[src/rtl/edge_bbox_tracker.sv]
// edge_bbox_tracker: per-frame bounding box and population count of binary edge pixels
module edge_bbox_tracker #(
  parameter int X_BITS    = 11,
  parameter int Y_BITS    = 11,
  parameter int CNT_BITS  = 20,
  parameter int MIN_COUNT = 16
) (
  input  logic                CLK,
  input  logic                RST,
  input  logic                VSync,
  input  logic                HSync,
  input  logic                VDE,
  input  logic                EdgeIn,
  output logic [X_BITS-1:0]   XMin,
  output logic [X_BITS-1:0]   XMax,
  output logic [Y_BITS-1:0]   YMin,
  output logic [Y_BITS-1:0]   YMax,
  output logic [CNT_BITS-1:0] Count,
  output logic                Found,
  output logic                Valid
);
  typedef enum logic [1:0] {IDLE, ACTIVE, REPORT} state_t;
  state_t state, state_nx;
  logic vs_d, vde_d, vs_rise, vde_fall, hit, take, clr, report;
  logic hsync_unused;
  logic [X_BITS-1:0] x, min_x, max_x, bmin_x, bmax_x, min_x_nx, max_x_nx;
  logic [Y_BITS-1:0] y, min_y, max_y, bmin_y, bmax_y, min_y_nx, max_y_nx;
  logic [CNT_BITS-1:0] cnt, bcnt, cnt_nx;
  assign hsync_unused = HSync;
  assign vs_rise = VSync & ~vs_d;
  assign vde_fall = vde_d & ~VDE;
  assign hit = VDE & EdgeIn;
  // state register and sync edge history
  always_ff @(posedge CLK) begin
    if (RST) begin
      state <= IDLE;
      vs_d <= 1'b0;
      vde_d <= 1'b0;
    end else begin
      state <= state_nx;
      vs_d <= VSync;
      vde_d <= VDE;
    end
  end
  // next state; a partial frame after reset is dropped, every later VSync rise closes a frame
  always_comb begin
    state_nx = state == IDLE ? (vs_rise ? ACTIVE : IDLE) : (vs_rise ? REPORT : ACTIVE);
    report = state == REPORT;
    clr = state != ACTIVE;
    take = hit & (state != IDLE);
  end
  // pixel coordinates: x runs along active pixels, y counts completed lines since the frame boundary
  always_ff @(posedge CLK) begin
    if (RST) begin
      x <= '0;
      y <= '0;
    end else begin
      x <= VDE ? x + 1'b1 : '0;
      y <= (vs_rise || report) ? '0 : vde_fall ? y + 1'b1 : y;
    end
  end
  // accumulator update; a pixel arriving in the report cycle seeds the new frame
  always_comb begin
    bmin_x = clr ? '1 : min_x;
    bmax_x = clr ? '0 : max_x;
    bmin_y = clr ? '1 : min_y;
    bmax_y = clr ? '0 : max_y;
    bcnt = clr ? '0 : cnt;
    min_x_nx = (take && x < bmin_x) ? x : bmin_x;
    max_x_nx = (take && x > bmax_x) ? x : bmax_x;
    min_y_nx = (take && y < bmin_y) ? y : bmin_y;
    max_y_nx = (take && y > bmax_y) ? y : bmax_y;
    cnt_nx = (take && !(&bcnt)) ? bcnt + 1'b1 : bcnt;
  end
  // accumulator registers
  always_ff @(posedge CLK) begin
    if (RST) begin
      min_x <= '1;
      max_x <= '0;
      min_y <= '1;
      max_y <= '0;
      cnt <= '0;
    end else begin
      min_x <= min_x_nx;
      max_x <= max_x_nx;
      min_y <= min_y_nx;
      max_y <= max_y_nx;
      cnt <= cnt_nx;
    end
  end
  // publish the closed frame; an empty frame reports a zero box rather than the sentinel
  always_ff @(posedge CLK) begin
    if (RST) begin
      XMin <= '0;
      XMax <= '0;
      YMin <= '0;
      YMax <= '0;
      Count <= '0;
      Found <= 1'b0;
      Valid <= 1'b0;
    end else begin
      Valid <= report;
      if (report) begin
        XMin <= |cnt ? min_x : '0;
        XMax <= |cnt ? max_x : '0;
        YMin <= |cnt ? min_y : '0;
        YMax <= |cnt ? max_y : '0;
        Count <= cnt;
        Found <= 32'(cnt) >= MIN_COUNT;
      end
    end
  end
endmodule

[config.mk]
export PLATFORM = asap7
export DESIGN_NAME = edge_bbox_tracker
export DESIGN_NICKNAME = d
export VERILOG_FILES = /design/src/rtl/edge_bbox_tracker.sv
export SDC_FILE = /design/constraint.sdc
export NUM_CORES = 1
export LEC_CHECK = 0
export ABC_AREA = 1
export ABC_CLOCK_PERIOD_IN_PS = 990
export BUFFER_PORTS_ARGS = -buffer_cell BUFx2_ASAP7_75t_R
export CORE_MARGIN = 2
export CORE_UTILIZATION = 60
export CORNER = TC
export CTS_BUF_LIST = BUFx16f_ASAP7_75t_R
export CTS_CLUSTER_DIAMETER = 8
export DETAILED_ROUTE_END_ITERATION = 10
export PLACE_DENSITY = 0.81
export SLEW_MARGIN = 40
export SYNTH_ARGS = -nofsm -noshare
export SYNTH_HDL_FRONTEND = slang
export SYNTH_SLANG_ARGS = --single-unit
[constraint.sdc]
# times in ps, capacitances in fF
create_clock -name CLK -period 990 [get_ports CLK]
set_clock_uncertainty 15 [all_clocks]
set_input_delay 148.5 -clock CLK [delete_from_list [all_inputs] [get_ports CLK]]
set_output_delay 148.5 -clock CLK [all_outputs]
set_load 0.5 [all_outputs]
# ---- Word level (Yosys, flattened, before mapping)
# Cells that the tools add are included.
# Widths: inputs -> output; s select.
dict set report totals {
  in_bits 6
  elab_cells 63
  output_inout_bits 66
  register_bits 156
}
dict set report classes {
  n_eq_ne 2
  bitwise 6
  n_mux 17
  reduce_logical 13
  n_lt_le_gt_ge 5
  add_sub_neg 3
}
# op count
set op_table {}
lappend op_table {{$mux 11} 12}
lappend op_table {{$mux 20} 2}
lappend op_table {{$add 11x1->11 const B} 2}
lappend op_table {{$gt 11x11->1} 2}
lappend op_table {{$lt 11x11->1} 2}
lappend op_table {{$add 20x1->20 const B} 1}
lappend op_table {{$ge 20x5->1 const B} 1}
lappend op_table {{$reduce_and 20->1} 1}
lappend op_table {{$reduce_or 20->1} 1}
lappend op_table {{$logic_and 1x1->1} 5}
lappend op_table {{$and 1x1->1} 4}
lappend op_table {{$mux 2} 2}
lappend op_table {{$reduce_or 2->1} 2}
lappend op_table {{$eq 2x2->1 const B} 1}
lappend op_table {{$logic_not 2->1} 1}
lappend op_table {{$ne 2x1->1 const B} 1}
lappend op_table {{$not 1->1} 2}
lappend op_table {{$reduce_bool 2->1} 1}
lappend op_table {{$logic_not 1->1} 1}
lappend op_table {{$logic_or 1x1->1} 1}
lappend op_table {{$mux 1} 1}

# ---- Logic depth before layout (Yosys ltp)
# Gate-level depths: netlist of run 1.
dict set report logic_depth {
  ltp_word 6
  ltp_mapped 15
  ltp_nobuf 12
}

# ---- Worst setup path before layout of run 1
# No wires, ideal clock.
dict set report synth_timing {
  kind {in2reg}
  startpoint {input VDE}
  endpoint {register y[8]}
  arrival_time_ps 351.1
  required_ps 956.9
  path_slack_ps 605.7
  cell_stages 9
  n_path_buf 0
  cell_sequence {NOR2x1 > AND2x2 > NAND2x1 > NOR2x1 > AND3x1 > AND3x1 > NAND2x1 > AOI21x1 > OA21x2}
}
dict set report synth_via {
  elab_chain_cells 2
}
# item line_no
set synth_lines {}
lappend synth_lines {{start, declared} 12} ;# input logic VDE,
lappend synth_lines {{$not 1->1 (no source line)} --}
lappend synth_lines {{$and 1x1->1} 31} ;# assign vde_fall = vde_d & ~VDE;
lappend synth_lines {{end signal, assigned} 59} ;# y <= (vs_rise || report) ? '0 : vde_fall ? y + 1'b1 : y;
lappend synth_lines {{end, declared} 27} ;# logic [Y_BITS-1:0] y, min_y, max_y, bmin_y, bmax_y, min_y_nx, max_y_nx;
# No other way between the ends.
# A chain may end at the register's enable or synchronous reset.

# ---- Final worst setup path of run 1
dict set report layout_timing {
  startpoint {register state[1]}
  endpoint {register cnt[14]}
}
dict set report layout_via {
  elab_chain_cells 6
}
# item line_no
set layout_lines {}
lappend layout_lines {{start, declared} 23} ;# state_t state, state_nx;
lappend layout_lines {{start signal, assigned} 40} ;# state <= state_nx;
lappend layout_lines {{parallel branches: the longest is 5 deep, another holds $add 20x1->20} --}
lappend layout_lines {{$mux 20 (*)} 73} ;# cnt_nx = (take && !(&bcnt)) ? bcnt + 1'b1 : bcnt;
lappend layout_lines {{end signal, assigned} 88} ;# cnt <= cnt_nx;
lappend layout_lines {{end, declared} 28} ;# logic [CNT_BITS-1:0] cnt, bcnt, cnt_nx;
# Mark *: on every way between the ends.

==> metrics.txt, run 1 <==
status=finished clean; Reg2Reg Setup Slack=413 ps; part of the power in registers=42.8%; Root Buffer=BUFx16f; Period minus WS final=577 ps; fin. max-slew vios=0; Crit Path Category=reg2reg; Final nets=1071; pin count of the biggest net entering global routing=45; placed cell area=130 um^2; Wirelength per Cell=1.94 um; CP Launch Type=register; critical path arrival=607 ps; Gate Count Post-Synth=1014; Clock power frac=51.0%; # H-tree levels=4; fin area=139 um^2; slack of the critical path=413 ps; M2 Track Usage GR=19.6%; setup bufs post-CTS=0; Final Non-Filler Cells=1184; Worst Hold Class=reg2reg; vias in the first global route=7448; synth warn=1; max cap viols=0; Setup WS pre-CTS=432 ps; drt drc=0; RSZ-0062 raised after global routing=no; clk buf depth=2; DP HPWL=1650 um; R2R depth=12; die footprint=341 um^2; Routed WL=2290 um; total grt overflow=0; P&R area growth vs syn=10.4%; layout cell share with drive strength beyond 1=22.1%; Avg Vias per Cell=6.86; final-layout fill cell count=1017; Largest stage delay, worst path=75 ps; # diodes=0; GRT Total Usage=8.22%; post-synth net total=1020; Internal=0.341 mW; CP Max Fanout=30; Rel. slew slack=44.9%; Final ANT Viol Nets=0; M4 Use GR=1.94%; GRT busiest layer=M2; Sw Ratio=24.2%; Leak Pwr=130 nW; post-CTS resize count=0; Final setup viols=0; Top Ports=72; CTS tree=built; Initial Util=60.9%; CP Data Required Time=1020 ps; DR pass1 iterations=4; die height=18.5 um; CP endpoint kind=register; Worst Path Buf+Inv=3; Final Cycle Share=58.3%; origin of the worst min-delay path=XMin[3]$_SDFFE_PP0P_; Final Hold Viols=0; Port Buffer Count=70; post-cts hold buffer count=0; global-route wire length before repair=3720 um; drt first-iter violations=153; Final GP Congestion=0.578; Worst-Margin Slew=176 ps; synth unique cells=35; via count=8123; core box area=206 um^2; worst hold stages=1; sw power=0.109 mW; mapped cell area=126 um^2; CTS Sinks=156; PwrDens=3240 mW/mm^2; Rows=53; Critical-path top delay cell=DFFHQNx1; FF-to-FF End=cnt[14]$_SDFF_PP0_; #FFs+latches synth=156; setup TNS=0 ps; Seq/Total Area, Yosys=36.2%; GR Layer Usage M3=16.5%; syn_area_per_cell=0.124 um^2; dpl cells=1148; Max Fclk=1730 MHz; Reg-to-Reg Start=state[1]$_SDFF_PP0_; CTS Buf Count=17; Top delay family on crit path=simple AND/OR/NAND/NOR gates; critical path, cell by cell=INVx2, NOR2x2, BUFx3, NAND2x2, NOR2x1, NAND2x1, NOR3x1, AOI21x1, INVx2, NOR2x1, AND2x2, OA21x2; logic gate share of total power=6.3%; Clock Latency Late Sink=61 ps; Clock Pin Slew Worst Setup and Hold Paths=14 ps; hold path endpoint=XMin[3]$_SDFFE_PP0P_; VDD IR max=1.79 mV; die extent in x=18.5 um
## power by group through the flow
stage                     registers, mW  clock network (mW)  logic, mW
after floorplan                   0.197                   0     0.0273
after global placement            0.197                   0     0.0265
after detailed placement          0.197                   0     0.0277
after CTS                         0.192               0.230     0.0277
after global routing              0.192               0.236     0.0296
final                             0.192               0.229     0.0283
## worst register-to-register path: stages (launching register included)
cell      delay, ps
DFFHQNx1         75
INVx2            23
NOR2x2           47
BUFx3            75
NAND2x2          57
NOR2x1           21
NAND2x1          28
NOR3x1           24
AOI21x1          74
INVx2            48
NOR2x1           29
AND2x2           26
OA21x2           20
## flip-flops by register name (all words and copies together), names as in the netlist
signal  cells
max_y      11
vs_d        1
XMin       11
Count      20
Valid       1
state       2
XMax       11
Found       1
vde_d       1
x          11
min_x      11
YMin       11
cnt        20
max_x      11
y          11
YMax       11
min_y      11
## cells in the final DEF (no fill, tap or decap), types with 4 or more instances in the layout
cell type / synthesis / layout
AOI21x1: 52 / 52
OAI22x1: 53 / 53
AO22x1: 19 / 19
INVx2: 4 / 10
OAI21x1: 40 / 40
AND2x2: 44 / 44
XOR2x2: 16 / 16
NAND2x1: 133 / 133
AND3x1: 33 / 33
DFFHQNx1: 156 / 156
OR4x1: 4 / 4
BUFx3: 6 / 7
OA21x2: 14 / 14
OR3x1: 37 / 37
NOR3x1: 7 / 7
INVx3: 1 / 4
NOR2x1: 96 / 96
INVx1: 168 / 166
NOR2x2: 23 / 23
AOI22x1: 4 / 4
MAJx2: 6 / 6
NAND2x2: 8 / 8
NAND3x1: 13 / 13
BUFx16f: 0 / 23
BUFx2: 32 / 70
AO21x1: 21 / 21
## how the worst max path moves through the flow
stage	to	depth (start not counted)	startpoint
after detailed placement	cnt[14]$_SDFF_PP0_	12	state[1]$_SDFF_PP0_
final	cnt[14]$_SDFF_PP0_	12	state[1]$_SDFF_PP0_
after CTS	cnt[14]$_SDFF_PP0_	12	state[1]$_SDFF_PP0_
after global routing	cnt[14]$_SDFF_PP0_	12	state[1]$_SDFF_PP0_
after floorplan	y[8]$_SDFFE_PP0P_	9	VDE
after global placement	cnt[14]$_SDFF_PP0_	12	state[1]$_SDFF_PP0_
## metrics by stage
stage	utilization (%)	hold slack [ps]	total power, mW
floorplan	-	36.2	0.224
global placement	62.8	37.3	0.224
detailed placement	63.2	37.2	0.225
CTS	66.8	38.0	0.450
global route	67.3	38.8	0.458
finish	67.3	37.6	0.450
## cells by family (layout without fill, tap and decap cells)
kind of cell | after synthesis | after routing | synth area share [%]
AND/OR/NAND/NOR | 404 | 404 | 30.8
buffers and inverters | 224 | 288 | 10.0
AO/OA/AOI/OAI | 206 | 206 | 20.0
flip-flops | 156 | 156 | 36.2
XOR/XNOR | 18 | 18 | 2.31
adder cells (fa/ha/maj) | 6 | 6 | 0.626
## layer usage
| layer | up-vias | routed length, um |
|---|---|---|
| M1 | 3332 | - |
| M3 | 345 | 1120 |
| M5 | 0 | 46 |
| M7 | - | 0 |
| M2 | 4383 | 957 |
| M4 | 63 | 167 |
| M6 | 0 | 0 |
## cell usage after synthesis (all sizes together)
master / instances / area (um^2)
AND2: 44 / 3.85
AND3: 34 / 2.99
AND4: 3 / 0.306
AO21: 21 / 1.84
AO22: 19 / 2.49
AOI21: 52 / 6.07
AOI22: 4 / 0.583
BUF: 51 / 4.93
DFFHQN: 156 / 45.5
INV: 173 / 7.65
MAJ: 6 / 0.787
NAND2: 141 / 12.8
NAND3: 13 / 2.08
NOR2: 119 / 11.8
NOR3: 7 / 1.12
OA21: 14 / 1.43
OA211: 1 / 0.117
OA22: 2 / 0.292
OAI21: 40 / 4.67
OAI22: 53 / 7.73
OR3: 37 / 3.24
OR4: 4 / 0.408
OR5: 2 / 0.233
XNOR2: 1 / 0.160
XOR2: 17 / 2.74
## area by class of cell
class,instances,area [um^2],share of cell area (%)
Multi-Input combinational cell,634,67.7,48.8
Sequential cell,156,45.5,32.8
Inverter,173,7.70,5.55
Timing Repair Buffer,83,7.23,5.21
Clock buffer,20,6.42,4.62
Tap cell,106,3.09,2.23
Clock inverter,12,1.18,0.851
Note: power is estimated with default switching activity, not from simulation.
==> run 2: changes to the inputs <==
--- a/config.mk
+++ b/config.mk
@@ -5,16 +5,16 @@
 export SDC_FILE = /design/constraint.sdc
 export NUM_CORES = 1
 export LEC_CHECK = 0
-export ABC_AREA = 1
-export ABC_CLOCK_PERIOD_IN_PS = 990
+export ABC_AREA = 0
+export ABC_CLOCK_PERIOD_IN_PS = 500
 export BUFFER_PORTS_ARGS = -buffer_cell BUFx2_ASAP7_75t_R
 export CORE_MARGIN = 2
-export CORE_UTILIZATION = 60
+export CORE_UTILIZATION = 55
 export CORNER = TC
 export CTS_BUF_LIST = BUFx16f_ASAP7_75t_R
 export CTS_CLUSTER_DIAMETER = 8
 export DETAILED_ROUTE_END_ITERATION = 10
-export PLACE_DENSITY = 0.81
+export PLACE_DENSITY = 0.79
 export SLEW_MARGIN = 40
 export SYNTH_ARGS = -nofsm -noshare
 export SYNTH_HDL_FRONTEND = slang
==> constraint.sdc (replaced) <==
# times in ps, capacitances in fF
create_clock -name CLK -period 500 [get_ports CLK]
set_clock_uncertainty 15 [all_clocks]
set_input_delay 75 -clock CLK [delete_from_list [all_inputs] [get_ports CLK]]
set_output_delay 75 -clock CLK [all_outputs]
set_load 0.5 [all_outputs]
==> metrics.txt, run 2 <==
fin. max-slew vios=0 (unchanged); XOR/XNOR Fraction of Synth Area=2.90% (was 2.31%); setup TNS=0 ps (unchanged); synth unique cells=41 (was 35); Seq/Total Area, Yosys=37.3% (was 36.2%); DP HPWL=1620 um (was 1650 um); Setup WS pre-CTS=62.0 ps (was 432 ps); PwrDens=6660 mW/mm^2 (was 3240 mW/mm^2); commonest non-fill, non-tap cell in the layout=DFFHQNx1 (was INVx1); CP endpoint kind=register (unchanged); setup bufs post-CTS=0 (unchanged); die height=18.9 um (was 18.5 um); pin count of the biggest net entering global routing=39 (was 45); Rows=54 (was 53); Final GP Congestion=0.566 (was 0.578); Worst Hold Class=in2reg (was reg2reg); P&R area growth vs syn=8.53% (was 10.4%); GRT Total Usage=7.79% (was 8.22%); Rel. slew slack=56.9% (was 44.9%); Avg Vias per Cell=8.02 (was 6.86); most frequent cells in the layout=DFFHQNx1 (156), INVx1 (116), OAI22x1 (71) (was INVx1 (166), DFFHQNx1 (156), NAND2x1 (133)); most frequent cell after synthesis=DFFHQNx1 (was INVx1); leading area contributor after synthesis=DFFHQNx1 (unchanged); Routed WL=2330 um (was 2290 um); VDD IR max=3.42 mV (was 1.79 mV); #FFs+latches synth=156 (unchanged); Worst-Margin Slew=138 ps (was 176 ps); global-route wire length before repair=3780 um (was 3720 um); post-synthesis simple-gate area fraction=25.0% (was 30.8%); CTS tree=built (unchanged); Initial Util=56.6% (was 60.9%); # diodes=0 (unchanged); Synth area leaders=DFFHQNx1 (37%), OAI22x1 (8.5%), BUFx2 (4.3%) (was DFFHQNx1 (36%), NAND2x1 (9.3%), NOR2x1 (6.7%)); CTS Sinks=156 (unchanged); Final setup viols=0 (unchanged); total grt overflow=0 (unchanged); via count=8480 (was 8123); Top Ports=72 (unchanged); RSZ-0062 raised after global routing=no (unchanged); clk buf depth=2 (unchanged); layout cell share with drive strength beyond 1=26.1% (was 22.1%); biggest regs=Count x20, cnt x20 (unchanged); Synth top cells by count=DFFHQNx1 (156), INVx1 (116), BUFx2 (72), OAI22x1 (71), OR3x1 (59) (was INVx1 (168), DFFHQNx1 (156), NAND2x1 (133), NOR2x1 (96), OAI22x1 (53)); Root Buffer=BUFx16f (unchanged); Wirelength per Cell=2.21 um (was 1.94 um); Critical-path top delay cell=DFFHQNx1 (unchanged); main combinational cell family by area after synthesis=compound AO/OA/AOI/OAI gates (was simple AND/OR/NAND/NOR gates); vias in the first global route=7533 (was 7448); CTS Buf Count=17 (unchanged); Synth top area share=37.3% (was 36.2%); Gate Count Post-Synth=917 (was 1014); critical path arrival=472 ps (was 607 ps); CP Data Required Time=528 ps (was 1020 ps); CP Max Fanout=29 (was 30); post-synth net total=923 (was 1020); Final ANT Viol Nets=0 (unchanged); final core occ=61.4% (was 67.3%); ys flop type=DFFHQNx1 (unchanged); Clock Pin Slew Worst Setup and Hold Paths=12 ps (was 14 ps); Largest stage delay, worst path=92 ps (was 75 ps); Final Cycle Share=88.8% (was 58.3%); post-cts hold buffer count=0 (unchanged); synth warn=1 (unchanged); die extent in x=18.9 um (was 18.5 um); mapped cell area=122 um^2 (was 126 um^2); Leak Pwr=128 nW (was 130 nW); slack of the critical path=56.0 ps (was 413 ps); status=finished clean (unchanged); max cap viols=0 (unchanged); Final nets=943 (was 1071); core box area=216 um^2 (was 206 um^2); Max Fclk=2250 MHz (was 1730 MHz); Adder-Cell Fraction of Synth Area=0% (was 0.626%); Crit Path Category=reg2reg (unchanged); critical path, cell by cell=AND2x2, BUFx3, NAND2x1, AO221x1, AOI211x1, OA211x2, OAI21x1 (was INVx2, NOR2x2, BUFx3, NAND2x2, NOR2x1, NAND2x1, NOR3x1, AOI21x1, INVx2, NOR2x1, AND2x2, OA21x2); Period minus WS final=444 ps (was 577 ps); Final Hold Viols=0 (unchanged); area fraction in compound gates after synthesis=25.2% (was 20.0%); CP Launch Type=register (unchanged); # H-tree levels=4 (unchanged); syn_area_per_cell=0.133 um^2 (was 0.124 um^2); Clock Latency Late Sink=61 ps (about the same); die footprint=357 um^2 (was 341 um^2); WHS=25.3 ps (was 37.6 ps); drt first-iter violations=226 (was 153); DR pass1 iterations=4 (unchanged); post-CTS resize count=0 (unchanged); drt drc=0 (unchanged); Port Buffer Count=70 (unchanged); Synth async-reset ratio=0% (unchanged)
run 2: changes by cell type in the layout (fill, tap and decap cells not counted), sizes merged, moves of 15 or more:
| cell | delta |
|---|---|
| NAND2 | -105 |
| OR3 | +22 |
| OAI22 | +18 |
| OR5 | +17 |
| NOR2 | -102 |
| AO21 | +15 |
| AND4 | +21 |
| OR4 | +32 |
| OA211 | +26 |
| INV | -53 |
| AOI21 | -47 |
| OR2 | +15 |
run 2: cells by family after synthesis:
group | count (synthesis)
xor+xnor | 22
simple gates | 309
buf+inv | 201
compound gates | 229
flops | 156
run 2: path summary, 6_finish.rpt:
check	startpoint	end	slack (ps)	cells after the start
setup / recovery	state[1]$_SDFF_PP0_	min_y[9]$_SDFF_PP1_	56	7
hold reg to reg	max_y[1]$_SDFF_PP0_	YMax[1]$_SDFFE_PP0P_	34	1
hold / removal	VSync	state[1]$_SDFF_PP0_	25	2
setup reg to reg	state[1]$_SDFF_PP0_	min_y[9]$_SDFF_PP1_	56	7
run 2: area by class of cell:
| type | instances | area [um^2] |
|---|---|---|
| clock buffers | 19 | 6.09 |
| clock inverters | 13 | 1.08 |
| fillers | 1078 | 83.3 |
| inverters | 118 | 5.26 |
| multi-input cells | 560 | 64.9 |
| flip-flops and latches | 156 | 45.5 |
| well taps | 108 | 3.15 |
| repair buffers | 84 | 6.44 |
run 2: power by group:
| group | internal [mW] | switching [mW] | total, mW |
|---|---|---|---|
| Clock | 0.271 | 0.171 | 0.441 |
| Sequential | 0.379 | 0.00774 | 0.387 |
| Combinational | 0.0146 | 0.0395 | 0.0542 |
run 2: metal layers:
layer  track usage, %  routed length (um)  vias up
M4               2.13                 223       61
M5               1.50                  39        0
M1                  -                   -     3316
M2               19.2                 953     4600
M6                  0                   0        0
M7                  0                   0        -
M3               15.0                1120      503
run 2: critical path, delay by kind of cell, from the launching register on:
kind | cells | cell delay, ps
simple gates | 2 | 95
flops | 1 | 92
buf+inv | 1 | 45
compound gates | 4 | 172
run 2: through the flow:
stage,area (um^2),std cells,power (mW)
4_1_cts,132,1058,0.884
5_1_grt,132,1058,0.899
6_report,132,1058,0.882
3_3_place_gp,125,1026,0.450
2_1_floorplan,122,917,0.448
3_5_place_dp,125,1026,0.450
